File: src/rtl/fb_pkg.sv
// Shared types for the fragment writer: framebuffer geometry,
// the buffered write word and the writer FSM states.
package fb_pkg;

  localparam int COLOR_WIDTH = 16;
  localparam int FB_WIDTH    = 640;
  localparam int FB_HEIGHT   = 480;
  localparam int ADDR_WIDTH  = 19;

  typedef struct packed {
    logic [ADDR_WIDTH-1:0]  addr;
    logic [COLOR_WIDTH-1:0] color;
  } fb_word_t;

  typedef enum logic [1:0] {
    IDLE,
    ARM,
    ACTIVE,
    DRAIN
  } writer_state_t;

endpackage

File: src/rtl/fragment_fifo.sv
// Synchronous FIFO of framebuffer words. A push into a full FIFO
// is accepted only when a pop happens in the same cycle.
module fragment_fifo
  import fb_pkg::*;
#(
  parameter int DEPTH = 16
) (
  input  logic                   clk,
  input  logic                   rst,
  input  logic                   i_push,
  input  logic                   i_pop,
  input  fb_word_t               i_data,
  output fb_word_t               o_data,
  output logic                   o_full,
  output logic                   o_empty,
  output logic [$clog2(DEPTH):0] o_count
);

  localparam int AW = $clog2(DEPTH);

  fb_word_t        r_mem [DEPTH];
  logic [AW-1:0]   r_wr;
  logic [AW-1:0]   r_rd;
  logic [AW:0]     r_count;
  logic            w_push;
  logic            w_pop;

  assign o_full  = (r_count == (AW+1)'(DEPTH));
  assign o_empty = (r_count == '0);
  assign o_count = r_count;
  assign o_data  = r_mem[r_rd];

  assign w_pop  = i_pop && !o_empty;
  assign w_push = i_push && (!o_full || w_pop);

  always_ff @(posedge clk) begin
    if (rst) begin
      r_wr    <= '0;
      r_rd    <= '0;
      r_count <= '0;
    end else begin
      if (w_push) r_wr <= r_wr + 1'b1;
      if (w_pop)  r_rd <= r_rd + 1'b1;
      if (w_push && !w_pop)
        r_count <= r_count + 1'b1;
      else if (w_pop && !w_push)
        r_count <= r_count - 1'b1;
    end
  end

  always_ff @(posedge clk) begin
    if (w_push) r_mem[r_wr] <= i_data;
  end

endmodule

File: src/rtl/fragment_writer.sv
// Flat-shades rasterizer fragments and writes them to the framebuffer.
// Optional write/drop counters: define FRAGMENT_WRITER_STATS_EN.
module fragment_writer #(
  parameter int CORD_WIDTH  = 10,
  parameter int COLOR_WIDTH = fb_pkg::COLOR_WIDTH,
  parameter int FB_WIDTH    = fb_pkg::FB_WIDTH,
  parameter int FB_HEIGHT   = fb_pkg::FB_HEIGHT,
  parameter int FIFO_DEPTH  = 16,
  parameter int ADDR_WIDTH  = fb_pkg::ADDR_WIDTH
) (
  input  logic                    clk,
  input  logic                    rst,
  input  logic                    i_tri_start,
  input  logic [COLOR_WIDTH-1:0]  i_color0,
  input  logic [COLOR_WIDTH-1:0]  i_color1,
  input  logic [COLOR_WIDTH-1:0]  i_color2,
  input  logic                    i_frag_valid,
  input  logic [CORD_WIDTH-1:0]   i_frag_x,
  input  logic [CORD_WIDTH-1:0]   i_frag_y,
  input  logic [2*CORD_WIDTH:0]   i_lambda0,
  input  logic [2*CORD_WIDTH:0]   i_lambda1,
  input  logic [2*CORD_WIDTH:0]   i_lambda2,
  input  logic                    i_raster_done,
  output logic                    o_mem_valid,
  output logic [ADDR_WIDTH-1:0]   o_mem_addr,
  output logic [COLOR_WIDTH-1:0]  o_mem_data,
  input  logic                    i_mem_ready,
  output logic                    o_busy,
  output logic                    o_done,
`ifdef FRAGMENT_WRITER_STATS_EN
  output logic [15:0]             o_written_count,
  output logic [15:0]             o_dropped_count,
`endif
  output logic                    o_overflow
);

  import fb_pkg::*;

  localparam int LW = 2*CORD_WIDTH + 1;

  writer_state_t          r_state;
  writer_state_t          w_next;
  logic [COLOR_WIDTH-1:0] r_c0, r_c1, r_c2;
  logic                   r_valid;
  fb_word_t               r_out;
  logic                   r_done;
  logic                   r_ovf;

  logic [LW-1:0]          w_a0, w_a1, w_a2;
  logic [COLOR_WIDTH-1:0] w_color;
  logic [31:0]            w_addr_full;
  logic                   w_inb;
  logic                   w_take;
  logic                   w_pop;
  logic                   w_drop;
  logic                   w_full;
  logic                   w_empty;
  logic                   w_start;
  logic                   w_fin;
  logic                   w_hs;
  fb_word_t               w_push_word;
  fb_word_t               w_fifo_q;
  logic [$clog2(FIFO_DEPTH):0] w_count;

  assign w_a0 = i_lambda0[LW-1] ? -i_lambda0 : i_lambda0;
  assign w_a1 = i_lambda1[LW-1] ? -i_lambda1 : i_lambda1;
  assign w_a2 = i_lambda2[LW-1] ? -i_lambda2 : i_lambda2;

  // Dominant vertex; ">=" keeps ties on the lower index.
  always_comb begin
    w_color = r_c2;
    if (w_a0 >= w_a1 && w_a0 >= w_a2)
      w_color = r_c0;
    else if (w_a1 >= w_a2)
      w_color = r_c1;
  end

  assign w_addr_full = 32'(i_frag_y) * 32'(FB_WIDTH)
                     + 32'(i_frag_x);
  assign w_inb = (int'(i_frag_x) < FB_WIDTH)
              && (int'(i_frag_y) < FB_HEIGHT);

  assign w_push_word.addr  = w_addr_full[ADDR_WIDTH-1:0];
  assign w_push_word.color = w_color;

  assign w_take = i_frag_valid && w_inb
               && (r_state == ARM || r_state == ACTIVE);
  assign w_hs   = r_valid && i_mem_ready;
  assign w_pop  = !w_empty && (!r_valid || i_mem_ready);
  assign w_drop = w_take && w_full && !w_pop;

  fragment_fifo #(
    .DEPTH (FIFO_DEPTH)
  ) u_fifo (
    .clk     (clk),
    .rst     (rst),
    .i_push  (w_take),
    .i_pop   (w_pop),
    .i_data  (w_push_word),
    .o_data  (w_fifo_q),
    .o_full  (w_full),
    .o_empty (w_empty),
    .o_count (w_count)
  );

  assign w_start = (r_state == IDLE) && i_tri_start;
  assign w_fin   = (r_state == DRAIN) && w_empty && !r_valid;

  always_comb begin
    w_next = r_state;
    unique case (r_state)
      IDLE:   if (i_tri_start)    w_next = ARM;
      ARM:    if (!i_raster_done) w_next = ACTIVE;
      ACTIVE: if (i_raster_done)  w_next = DRAIN;
      DRAIN:  if (w_fin)          w_next = IDLE;
      default:                    w_next = IDLE;
    endcase
  end

  always_ff @(posedge clk) begin
    if (rst) begin
      r_state <= IDLE;
      r_c0    <= '0;
      r_c1    <= '0;
      r_c2    <= '0;
      r_valid <= 1'b0;
      r_out   <= '0;
      r_done  <= 1'b0;
      r_ovf   <= 1'b0;
    end else begin
      r_state <= w_next;
      r_done  <= w_fin;
      if (w_start) begin
        r_c0 <= i_color0;
        r_c1 <= i_color1;
        r_c2 <= i_color2;
      end
      if (w_start)
        r_ovf <= 1'b0;
      else if (w_drop)
        r_ovf <= 1'b1;
      if (w_pop) begin
        r_valid <= 1'b1;
        r_out   <= w_fifo_q;
      end else if (w_hs) begin
        r_valid <= 1'b0;
      end
    end
  end

`ifdef FRAGMENT_WRITER_STATS_EN
  logic [15:0] r_wr_cnt;
  logic [15:0] r_dr_cnt;

  always_ff @(posedge clk) begin
    if (rst || w_start) begin
      r_wr_cnt <= '0;
      r_dr_cnt <= '0;
    end else begin
      if (w_hs && r_wr_cnt != 16'hFFFF)
        r_wr_cnt <= r_wr_cnt + 1'b1;
      if (w_drop && r_dr_cnt != 16'hFFFF)
        r_dr_cnt <= r_dr_cnt + 1'b1;
    end
  end

  assign o_written_count = r_wr_cnt;
  assign o_dropped_count = r_dr_cnt;
`endif

  assign o_mem_valid = r_valid;
  assign o_mem_addr  = r_out.addr;
  assign o_mem_data  = r_out.color;
  assign o_busy      = (r_state != IDLE);
  assign o_done      = r_done;
  assign o_overflow  = r_ovf;

endmodule

File: config.mk
export PLATFORM = ihp-sg13g2
export DESIGN_NAME = fragment_writer
export DESIGN_NICKNAME = d
export VERILOG_FILES = /design/src/rtl/fb_pkg.sv /design/src/rtl/fragment_fifo.sv /design/src/rtl/fragment_writer.sv
export SDC_FILE = /design/constraint.sdc
export NUM_CORES = 1
export LEC_CHECK = 0
export BUFFER_PORTS_ARGS = -buffer_cell sg13g2_buf_2
export CAP_MARGIN = 30
export CORE_MARGIN = 17
export CORE_UTILIZATION = 55
export CTS_CLUSTER_SIZE = 5
export DETAILED_ROUTE_END_ITERATION = 7
export MAX_ROUTING_LAYER = Metal4
export PLACE_DENSITY = 0.78
export SLEW_MARGIN = 25
export SYNTH_ARGS = -nofsm -noshare
export SYNTH_HDL_FRONTEND = slang
export SYNTH_HIERARCHICAL = 1
export SYNTH_SLANG_ARGS = --single-unit
File: constraint.sdc
create_clock -name clk -period 3.36 [get_ports clk]
set_input_delay 0.672 -clock clk [delete_from_list [all_inputs] [get_ports clk]]
set_output_delay 0.672 -clock clk [all_outputs]
set_load 0.01 [all_outputs]
==> qor.csv, run 1 <==
metric;value;unit
vias per std cell;6.02;
Power Dens Cells;306;nW/um2
number of I/O pins;176;
nature of the critical path endpoint;flop;
cts repair resizes;0;
clock insertion delay at the later pin of the skew report;0.40;ns
via count;23800;
WL Metal3;52.7;mm
HP Start;o_mem_addr[13];
FF-to-FF setup slack;0.91;ns
Area after DPL;69300;um2
DP Wirelength;85.9;mm
largest net degree at the start of global routing;17;
Slew headroom;71.1;%
cts hold-fix bufs;0;
#FFs+latches synth;665;
Pre-antenna DRT Iters;4;
critical path class;input pin to flop;
status;complete, but fails checks;
Post-Syn Area per Cell;22.7;um2
CTS tree;done;
WL/cell;30.1;um
CP max FO;8;
WL Metal2;63.8;mm
max-slew violations;0;
worst vdd ir;13800;uV
row count;89;
# DRC;0;
IO buf count;175;
Final Hold Viols;0;
total CTS buffers;182;
Synthesis Warnings;4;
Most used DFF post-synth;dfrbpq_1;
r2r startpoint;r_state[1];
first-pass GRT wire length;184;mm
final WL;119;mm
register area share after synthesis;51.0;%
Syn Inst Count;2816;
Core Region;114000;um2
remaining global-route overflow;0;
total track usage;15.1;%
Post-Syn Area;63900;um2
initial core utilization;55.8;%
Max-Cap Viols;0;
Synth-to-Final Area Change;21.8;%
Least-Margin Pin Slew;0.724;ns
Inserted Diodes;0;
WP data required;3.63;ns
count of unique library cells instantiated by Yosys;41;
Metal4 WL;2.63;mm
Post-DRT Antenna Nets;0;
share of layout cells above drive strength 1;12.0;%
Die ar.;140000;um2
setup slack after layout;0.242;ns
nets;4091;
clk sinks;665;
setup TNS;0;ns
Tmin final;3.12;ns
Worst Setup SP;i_lambda2[1];
H-Tree Depth;5;
Worst-path clk slew;0.02;ns
max-fanout violation count;1;
vias in the first global route;25700;
Setup WS pre-CTS;-0.145;ns
RSZ-0062 raised after global routing;no;
nature of the critical path startpoint;input pin;
Longest Clk Path Bufs;4;
Die Y;375;um
Die Wd;375;um
# Post-CTS Setup Buffers;0;
fin util;67.9;%
initial antenna violation count;0;
min-delay worst type;flop to flop;
final instance area;77800;um2
WP data arrival;3.39;ns
failing checks;fanout limit;
fmax;321;MHz
Setup violations, final;0;
initial detailed-routing violation count;1159;
tap cells;0;
Final Cycle Share;92.8;%
GPL Wtd Cong;0.677;
CTS root buffer;buf_16;
clock skew;0.0144;ns
Leak;2930;nW
## path summary, 6_finish.rpt
| kind | end | cells past startpoint |
|---|---|---|
| setup / recovery | u_fifo/r_mem[12][11] | 18 |
| hold / removal | o_mem_addr[13] | 2 |
| setup reg to reg | u_fifo/r_mem[13][22] | 9 |
| hold reg to reg | o_mem_addr[13] | 2 |
## placed cells by master (no fill, tap or decap), drive strengths merged
| master | count |
|---|---|
| nand3b | 9 |
| nand2b | 31 |
| or2 | 21 |
| and2 | 24 |
| nand3 | 35 |
| and4 | 8 |
| a22oi | 90 |
| inv | 44 |
| nor4 | 19 |
| tiehi | 665 |
| xor2 | 35 |
| nor3 | 29 |
| nor2 | 86 |
| o21ai | 91 |
| buf | 775 |
| or4 | 20 |
| mux4 | 140 |
| dfrbpq | 665 |
| a221oi | 26 |
| a21o | 12 |
| mux2 | 597 |
| nand4 | 16 |
| nand2 | 266 |
| or3 | 20 |
| nor2b | 27 |
| and3 | 7 |
| a21oi | 146 |
| xnor2 | 53 |
## sequential cells by signal, indices dropped and copies added (netlist names), named ones only
signal / count
o_done: 1
o_mem_data: 16
o_mem_valid: 1
o_overflow: 1
u_fifo/r_rd: 4
o_mem_addr: 19
r_state: 2
u_fifo/r_mem: 560
r_c0: 16
u_fifo/o_count: 5
r_c2: 16
u_fifo/r_wr: 4
r_c1: 16
## per-stage QoR
step | std cells | power, mW | hold WS [ns]
detailed placement | 3770 | 12.7 | 0.290
CTS | 3957 | 23.8 | 0.297
floorplan | 3479 | 12.3 | 0.277
global placement | 3770 | 12.7 | 0.286
finish | 3957 | 23.8 | 0.293
global route | 3957 | 24.4 | 0.312
## Yosys cell counts (5+ instances only)
cell      instances  area (um2)
a21o_1           11         140
a21oi_1         143        1300
a221oi_1         26         377
a22oi_1          90         976
and2_1           23         209
and3_1            7        88.9
and4_1            8         116
buf_1           158        1150
buf_16           36        1630
buf_2            38         345
buf_4            20         290
buf_8            45        1060
dfrbpq_1        665       32600
inv_1            43         234
mux2_1          597       10800
mux4_1          140        5330
nand2_1         264        1920
nand2b_1         31         281
nand3_1          35         318
nand3b_1          9         114
nand4_1          16         174
nor2_1           85         617
nor2b_1          24         218
nor3_1           22         200
nor3_2            7         114
nor4_1           14         152
nor4_2            5         109
o21ai_1          91         826
or2_1            21         191
or3_1            20         254
or4_1            20         290
xnor2_1          53         769
xor2_1           35         508
## cells by family (layout without fill, tap and decap cells)
logic type,after synthesis,after routing,synth area share (%)
muxes,737,737,25.3
other,2,665,0.0227
AOI/OAI and AO/OA,365,365,5.75
and+or+nand+nor,618,618,8.52
DFF,665,665,51.0
buffers and inverters,341,819,7.39
xor gates and xnor gates,88,88,2.00
## worst max-delay path: stages
cell and delay [ns]:
buf_2 0.06, or4_1 0.26, buf_2 0.12, o21ai_1 0.16
xnor2_1 0.17, nor2_1 0.07, or3_1 0.17, o21ai_1 0.12
nand4_1 0.19, o21ai_1 0.19, nor4_1 0.08, a221oi_1 0.21
buf_4 0.23, buf_4 0.12, mux2_1 0.15, mux2_1 0.17
buf_4 0.12, mux2_1 0.12
## cell type report
cell class | instances | area [um2]
clock buffers | 187 | 8480
fillers | 4804 | 36700
inverters | 44 | 241
multi-input cells | 1808 | 26600
flip-flops and latches | 665 | 32600
tie cells | 665 | 4830
repair buffers | 588 | 5090
## per-layer routing
| layer | track usage [%] | vias up | part of all wire, % |
|---|---|---|---|
| Metal1 | - | 12400 | - |
| Metal2 | 26.9 | 11000 | 54 |
| Metal3 | 17.5 | 383 | 44 |
| Metal4 | 0.158 | 0 | 2.2 |
| Metal5 | - | - | 0 |
## report_power, final
group	switching, mW	internal, mW
Combinational	0.854	0.701
Clock	3.03	8.07
Sequential	0.0872	11.1
Total	3.97	19.8
Power figures use the tool's default switching activity.
==> inputs of run 2 (changes only) <==
--- a/config.mk
+++ b/config.mk
@@ -8,13 +8,13 @@
 export BUFFER_PORTS_ARGS = -buffer_cell sg13g2_buf_2
 export CAP_MARGIN = 30
 export CORE_MARGIN = 17
-export CORE_UTILIZATION = 55
+export CORE_UTILIZATION = 56
 export CTS_CLUSTER_SIZE = 5
 export DETAILED_ROUTE_END_ITERATION = 7
+export GPL_TIMING_DRIVEN = 0
 export MAX_ROUTING_LAYER = Metal4
-export PLACE_DENSITY = 0.78
+export PLACE_DENSITY = 0.79
 export SLEW_MARGIN = 25
 export SYNTH_ARGS = -nofsm -noshare
 export SYNTH_HDL_FRONTEND = slang
-export SYNTH_HIERARCHICAL = 1
 export SYNTH_SLANG_ARGS = --single-unit
==> qor.csv, run 2 <==
metric;value;unit
status;complete, but fails checks;
failing checks;fanout limit, setup timing;
tap cells;0;
WL/cell;35.9;um
most flop-heavy register;u_fifo.r_mem;
Final Cycle Share;102;%
remaining global-route overflow;0;
DP Wirelength;132;mm
combinational share of power;20.0;%
nature of the critical path startpoint;input pin;
slowest CP cell;a221oi_1;
total CTS buffers;182;
initial detailed-routing violation count;3035;
CTS root buffer;buf_16;
fmax;292;MHz
Synthesis Warnings;1;
Max-Cap Viols;0;
Final Hold Viols;0;
Post-Syn Area;66900;um2
Die Wd;380;um
clk sinks;661;
vias in the first global route;31500;
count of unique library cells instantiated by Yosys;38;
#FFs+latches synth;661;
Sequential Power Share;40.4;%
Post-synth top cells;dfrbpq_1, nand2_1, o21ai_1;
Least-Margin Pin Slew;0.628;ns
WHS Endpoint;u_fifo.r_mem[7][2];
max-slew violations;0;
Leak;2730;nW
IO buf count;117;
final WL;176;mm
HP Start;u_fifo.r_mem[7][2];
Pre-antenna DRT Iters;5;
Post-DRT Antenna Nets;0;
nature of the critical path endpoint;flop;
first-pass GRT wire length;254;mm
FF-to-FF setup slack;0.34;ns
Final Power;28.4;mW
number of I/O pins;176;
setup slack after layout;-0.0608;ns
max-fanout violation count;1;
initial core utilization;57.0;%
most used cell, CP;buf_1;
row count;90;
Inserted Diodes;0;
WP data arrival;3.70;ns
worst vdd ir;14000;uV
register area share after synthesis;48.4;%
total track usage;21.2;%
Switching Share;21.7;%
Clock Power Share;39.6;%
via count;32800;
cts hold-fix bufs;0;
# DRC;0;
Worst-path clk slew;0.02;ns
worst path cell trace;buf_16, buf_16, or4_1, buf_8, or2_1, buf_2, o21ai_1, buf_1, xnor2_1, buf_2, nor3_1, nor4_1, a221oi_1, nand2b_2, buf_1, buf_1, a221oi_1, buf_2, buf_1, buf_1, a21o_1, o21ai_1;
Setup violations, final;32;
area share of the largest cell type after synthesis;48.4;%
reg2reg path depth;14;
Sw Pwr;6.15;mW
CP max FO;8;
Syn Inst Count;3574;
max reg flops;560;
H-Tree Depth;5;
Die Y;380;um
Die ar.;144000;um2
RSZ-0062 raised after global routing;yes;
min-delay worst type;flop to flop;
share of layout cells above drive strength 1;11.7;%
setup TNS;-0.448;ns
Hold WS;0.280;ns
Area contributors post-synth;dfrbpq_1, mux4_1, nand2_1, o21ai_1, mux2_1;
largest net degree at the start of global routing;17;
Fill cells;4821;
clock insertion delay at the later pin of the skew report;0.40;ns
Longest Clk Path Bufs;4;
CTS tree;done;
Power Dens Cells;335;nW/um2
Critical Path Max Stage Delay;0.24;ns
WP data required;3.63;ns
Post-Syn Area per Cell;18.7;um2
leading cell type by number of instances after synthesis;dfrbpq_1;
Hold Crit Depth;2;
Synth area leader;dfrbpq_1;
commonest cells after routing, fill and taps aside;dfrbpq_1, tiehi, nand2_1;
Synth-to-Final Area Change;26.6;%
nets;5051;
Int Pwr;22.2;mW
critical path class;input pin to flop;
Slew headroom;75.0;%
GPL Wtd Cong;0.579;
clock skew;0.0172;ns
initial antenna violation count;0;
Most used DFF post-synth;dfrbpq_1;
vias per std cell;6.67;
r2r startpoint;r_state[1];
reg2reg end;u_fifo.r_mem[6][33];
Core Region;117000;um2
Tmin final;3.42;ns
-- run 2: cell count changes in the layout (fill, tap and decap cells not counted), moves of 14 or more --
cell / change
mux4_1: +35
a221oi_1: +31
nand2_1: +335
buf_4: +45
buf_16: +15
o21ai_1: +361
a21o_1: +264
buf_2: +24
buf_1: +273
mux2_1: -382
or3_1: -14
nor3_1: +21
a22oi_1: -72
-- run 2: final cells by class --
type | count | area (um2) | share of cell area (%)
multi-input combinational | 2400 | 29900 | 35.3
clock inverter | 1 | 5.44 | 0.00642
tie | 661 | 4800 | 5.66
timing repair buffer | 503 | 4390 | 5.19
sequential | 661 | 32400 | 38.2
inverter | 52 | 283 | 0.334
buffer | 453 | 4490 | 5.30
clock buffer | 188 | 8510 | 10.0
-- run 2: timing repair --
action | in CTS | in global routing
pin swaps | 22 | 84
gates resized for setup | 53 | 97
setup buffers | 18 | 87
endpoints found under the setup margin | 239 | 228
endpoints found under the hold margin | 0 | 0
-- run 2: logic make-up (layout without fill, tap and decap cells) --
| kind of cell | Yosys count | after routing | synth area share [%] |
|---|---|---|---|
| AND/OR/NAND/NOR | 978 | 978 | 12.0 |
| multiplexers | 390 | 390 | 15.8 |
| other | 1 | 661 | 0.0108 |
| XOR/XNOR | 90 | 90 | 1.95 |
| buffers and inverters | 512 | 1197 | 7.09 |
| flip-flops | 661 | 661 | 48.4 |
| AO/OA/AOI/OAI | 942 | 942 | 14.8 |
-- run 2: worst max path at each step --
| stage | startpoint | endpoint | cells after the start | slack, ns |
|---|---|---|---|---|
| after floorplan | i_lambda0[1] | u_fifo.r_mem[10][6] | 20 | 0.27 |
| after global placement | i_lambda0[1] | u_fifo.r_mem[6][15] | 20 | -0.24 |
| after detailed placement | i_lambda1[20] | u_fifo.r_mem[8][15] | 24 | -0.92 |
| after CTS | i_lambda1[0] | u_fifo.r_mem[10][12] | 24 | 0.00008 |
| after global routing | i_lambda2[0] | u_fifo.r_mem[10][15] | 24 | -0.15 |
| final | i_lambda0[1] | u_fifo.r_mem[9][5] | 22 | -0.06 |
-- run 2: through the flow --
stage / std cells / setup slack [ns] / cell area (um2) / utilization, %
global route: 4919 / -0.147 / 84700 / 72.2
CTS: 4836 / 0.0000844 / 83600 / 71.2
finish: 4919 / -0.0608 / 84700 / 72.2
global placement: 4351 / -0.238 / 72800 / 62.0
detailed placement: 4631 / -0.925 / 74800 / 63.7
floorplan: 4234 / 0.266 / 71700 / -
-- run 2: power by group through the flow --
stage	clock network, mW	registers (mW)	logic (mW)
after floorplan	0	11.5	3.71
after global placement	0	11.5	4.90
after detailed placement	0	11.5	5.29
after CTS	11.2	11.5	5.39
after global routing	11.5	11.5	5.96
final	11.2	11.5	5.69
-- run 2: per-layer routing --
| layer | wire length (um) | part of all wire (%) | global-route usage [%] | vias up |
|---|---|---|---|---|
| Metal5 | 0 | 0 | - | - |
| Metal4 | 17100 | 9.7 | 1.61 | 0 |
| Metal3 | 74700 | 42 | 23.7 | 1931 |
| Metal2 | 84700 | 48 | 37.8 | 15500 |
| Metal1 | - | - | - | 15300 |
-- run 2: worst max-delay path, delay by kind of cell --
kind                   cells  cell delay [ns]
XOR/XNOR                   1             0.12
AO/OA/AOI/OAI              5             0.80
AND/OR/NAND/NOR            5             0.73
buffers and inverters     11             1.37
==> inputs of run 3 (changes only) <==
--- a/config.mk
+++ b/config.mk
@@ -8,12 +8,13 @@
 export BUFFER_PORTS_ARGS = -buffer_cell sg13g2_buf_2
 export CAP_MARGIN = 30
 export CORE_MARGIN = 17
-export CORE_UTILIZATION = 56
+export CORE_UTILIZATION = 62
 export CTS_CLUSTER_SIZE = 5
 export DETAILED_ROUTE_END_ITERATION = 7
 export GPL_TIMING_DRIVEN = 0
 export MAX_ROUTING_LAYER = Metal4
-export PLACE_DENSITY = 0.79
+export PLACE_DENSITY = 0.83
+export SETUP_SLACK_MARGIN = 0.15
 export SLEW_MARGIN = 25
 export SYNTH_ARGS = -nofsm -noshare
 export SYNTH_HDL_FRONTEND = slang
==> constraint.sdc (replaced) <==
create_clock -name clk -period 3.8 [get_ports clk]
set_input_delay 0.76 -clock clk [delete_from_list [all_inputs] [get_ports clk]]
set_output_delay 0.76 -clock clk [all_outputs]
set_load 0.01 [all_outputs]
==> qor.csv, run 3 (synthesis gave the netlist of run 2 again) <==
metric;value;unit
status;complete, but fails checks;
failing checks;fanout limit;
Post-DRT Antenna Nets;0;
Die Wd;363;um
Core Region;107000;um2
Longest Clk Path Bufs;4;
remaining global-route overflow;0;
clk sinks;661;
Tmin final;3.60;ns
Max-Cap Viols;0;
Metal2 Usage GRT;43.2;%
nets;4998;
CTS tree;done;
DP Wirelength;132;mm
max-fanout violation count;1;
nature of the critical path startpoint;input pin;
vias per std cell;6.87;
clock skew;0.0254;ns
nature of the critical path endpoint;flop;
most flop-heavy register;u_fifo.r_mem;
Slew headroom;74.8;%
worst vdd ir;6320;uV
Die ar.;131000;um2
setup TNS;0;ns
share of layout cells above drive strength 1;11.0;%
Final Cycle Share;94.8;%
vias in the first global route;32400;
largest net degree at the start of global routing;17;
layer with the highest usage;Metal2;
fmax;278;MHz
WP data required;4.05;ns
Die Y;363;um
max reg flops;560;
Metal3 global-route usage;26.3;%
cts hold-fix bufs;0;
Fill cells;3782;
Leak;2140;nW
tap cells;0;
Metal4 Use GR;4.26;%
CTS root buffer;buf_16;
final WL;186;mm
total CTS buffers;182;
Pre-antenna DRT Iters;5;
min-delay worst type;flop to flop;
Hold WS;0.281;ns
Area after DPL;74800;um2
Power Dens Cells;300;nW/um2
row count;86;
# DRC;0;
Final Hold Viols;0;
Inst Count DP;4630;
critical path class;input pin to flop;
Finished Layout Cells;4867;
clock insertion delay at the later pin of the skew report;0.41;ns
WP data arrival;3.86;ns
number of I/O pins;176;
Worst-path clk slew;0.02;ns
total track usage;24.7;%
CP max FO;8;
max-slew violations;0;
initial detailed-routing violation count;3310;
WL/cell;38.2;um
H-Tree Depth;5;
commonest cells after routing, fill and taps aside;dfrbpq_1, tiehi, nand2_1;
Least-Margin Pin Slew;0.631;ns
via count;33500;
Setup violations, final;0;
initial core utilization;62.7;%
Final Power;25.1;mW
IO buf count;117;
final instance area;83900;um2
initial antenna violation count;1;
GPL Wtd Cong;0.590;
first-pass GRT wire length;268;mm
Synth-to-Final Area Change;25.3;%
RSZ-0062 raised after global routing;yes;
## run 3: changes by cell type in the layout (fill, tap and decap cells not counted), sizes merged
cell / previous run / this run
buf: 1144 / 1091
antennanp: 0 / 1
## run 3: area by class of cell
class,instances,area [um2],share of cell area [%]
tie,661,4800,5.72
timing repair buffer,443,3580,4.26
multi-input combinational,2400,29800,35.6
buffer,460,4490,5.35
sequential,661,32400,38.6
antenna,1,5.44,0.00649
clock inverter,1,5.44,0.00649
inverter,52,283,0.337
clock buffer,188,8510,10.1
## run 3: stage by stage
step / setup slack (ns) / utilization, %
6_report: 0.196 / 78.6
5_1_grt: 0.108 / 78.6
4_1_cts: 0.144 / 78.2
3_5_place_dp: -0.559 / 70.1
3_3_place_gp: 0.124 / 68.2
2_1_floorplan: 0.618 / -
## run 3: timing repair
action | in CTS | in global routing
setup endpoints to repair | 128 | 167
cloned | 0 | 0
pin swaps | 6 | 28
setup buffers | 7 | 38
resized for setup | 17 | 47
## run 3: final timing paths
path                        start                   end  slack (ns)  cells after the start
max                  i_lambda0[1]    u_fifo.r_mem[2][5]        0.20                     23
min          u_fifo.r_mem[10][15]  u_fifo.r_mem[10][15]        0.28                      2
max reg2reg     u_fifo.o_count[0]   u_fifo.r_mem[7][33]        0.84                     15
min reg2reg  u_fifo.r_mem[10][15]  u_fifo.r_mem[10][15]        0.28                      2
## run 3: critical path, cell delays in order
cell      delay [ns]
buf_4           0.06
buf_4           0.09
or4_1           0.20
buf_4           0.10
or3_1           0.16
buf_8           0.09
or4_1           0.20
a221oi_1        0.12
buf_2           0.13
nand2b_1        0.08
o21ai_1         0.06
or4_1           0.25
a221oi_1        0.18
buf_4           0.17
buf_1           0.09
buf_1           0.08
buf_1           0.10
a221oi_1        0.17
buf_2           0.17
buf_1           0.15
buf_2           0.17
a21o_1          0.15
o21ai_1         0.12
## run 3: power breakdown
| group | switching, mW | total (mW) | internal (mW) |
|---|---|---|---|
| sequential | 0.174 | 10.1 | 9.97 |
| combinational | 2.55 | 4.99 | 2.44 |
| clock | 2.85 | 10.0 | 7.16 |
| total | 5.58 | 25.1 | 19.6 |
## run 3: routing by layer
layer | part of all wire (%) | wire length, um
Metal5 | 0 | 0
Metal4 | 12 | 23100
Metal3 | 41 | 76300
Metal2 | 47 | 86500
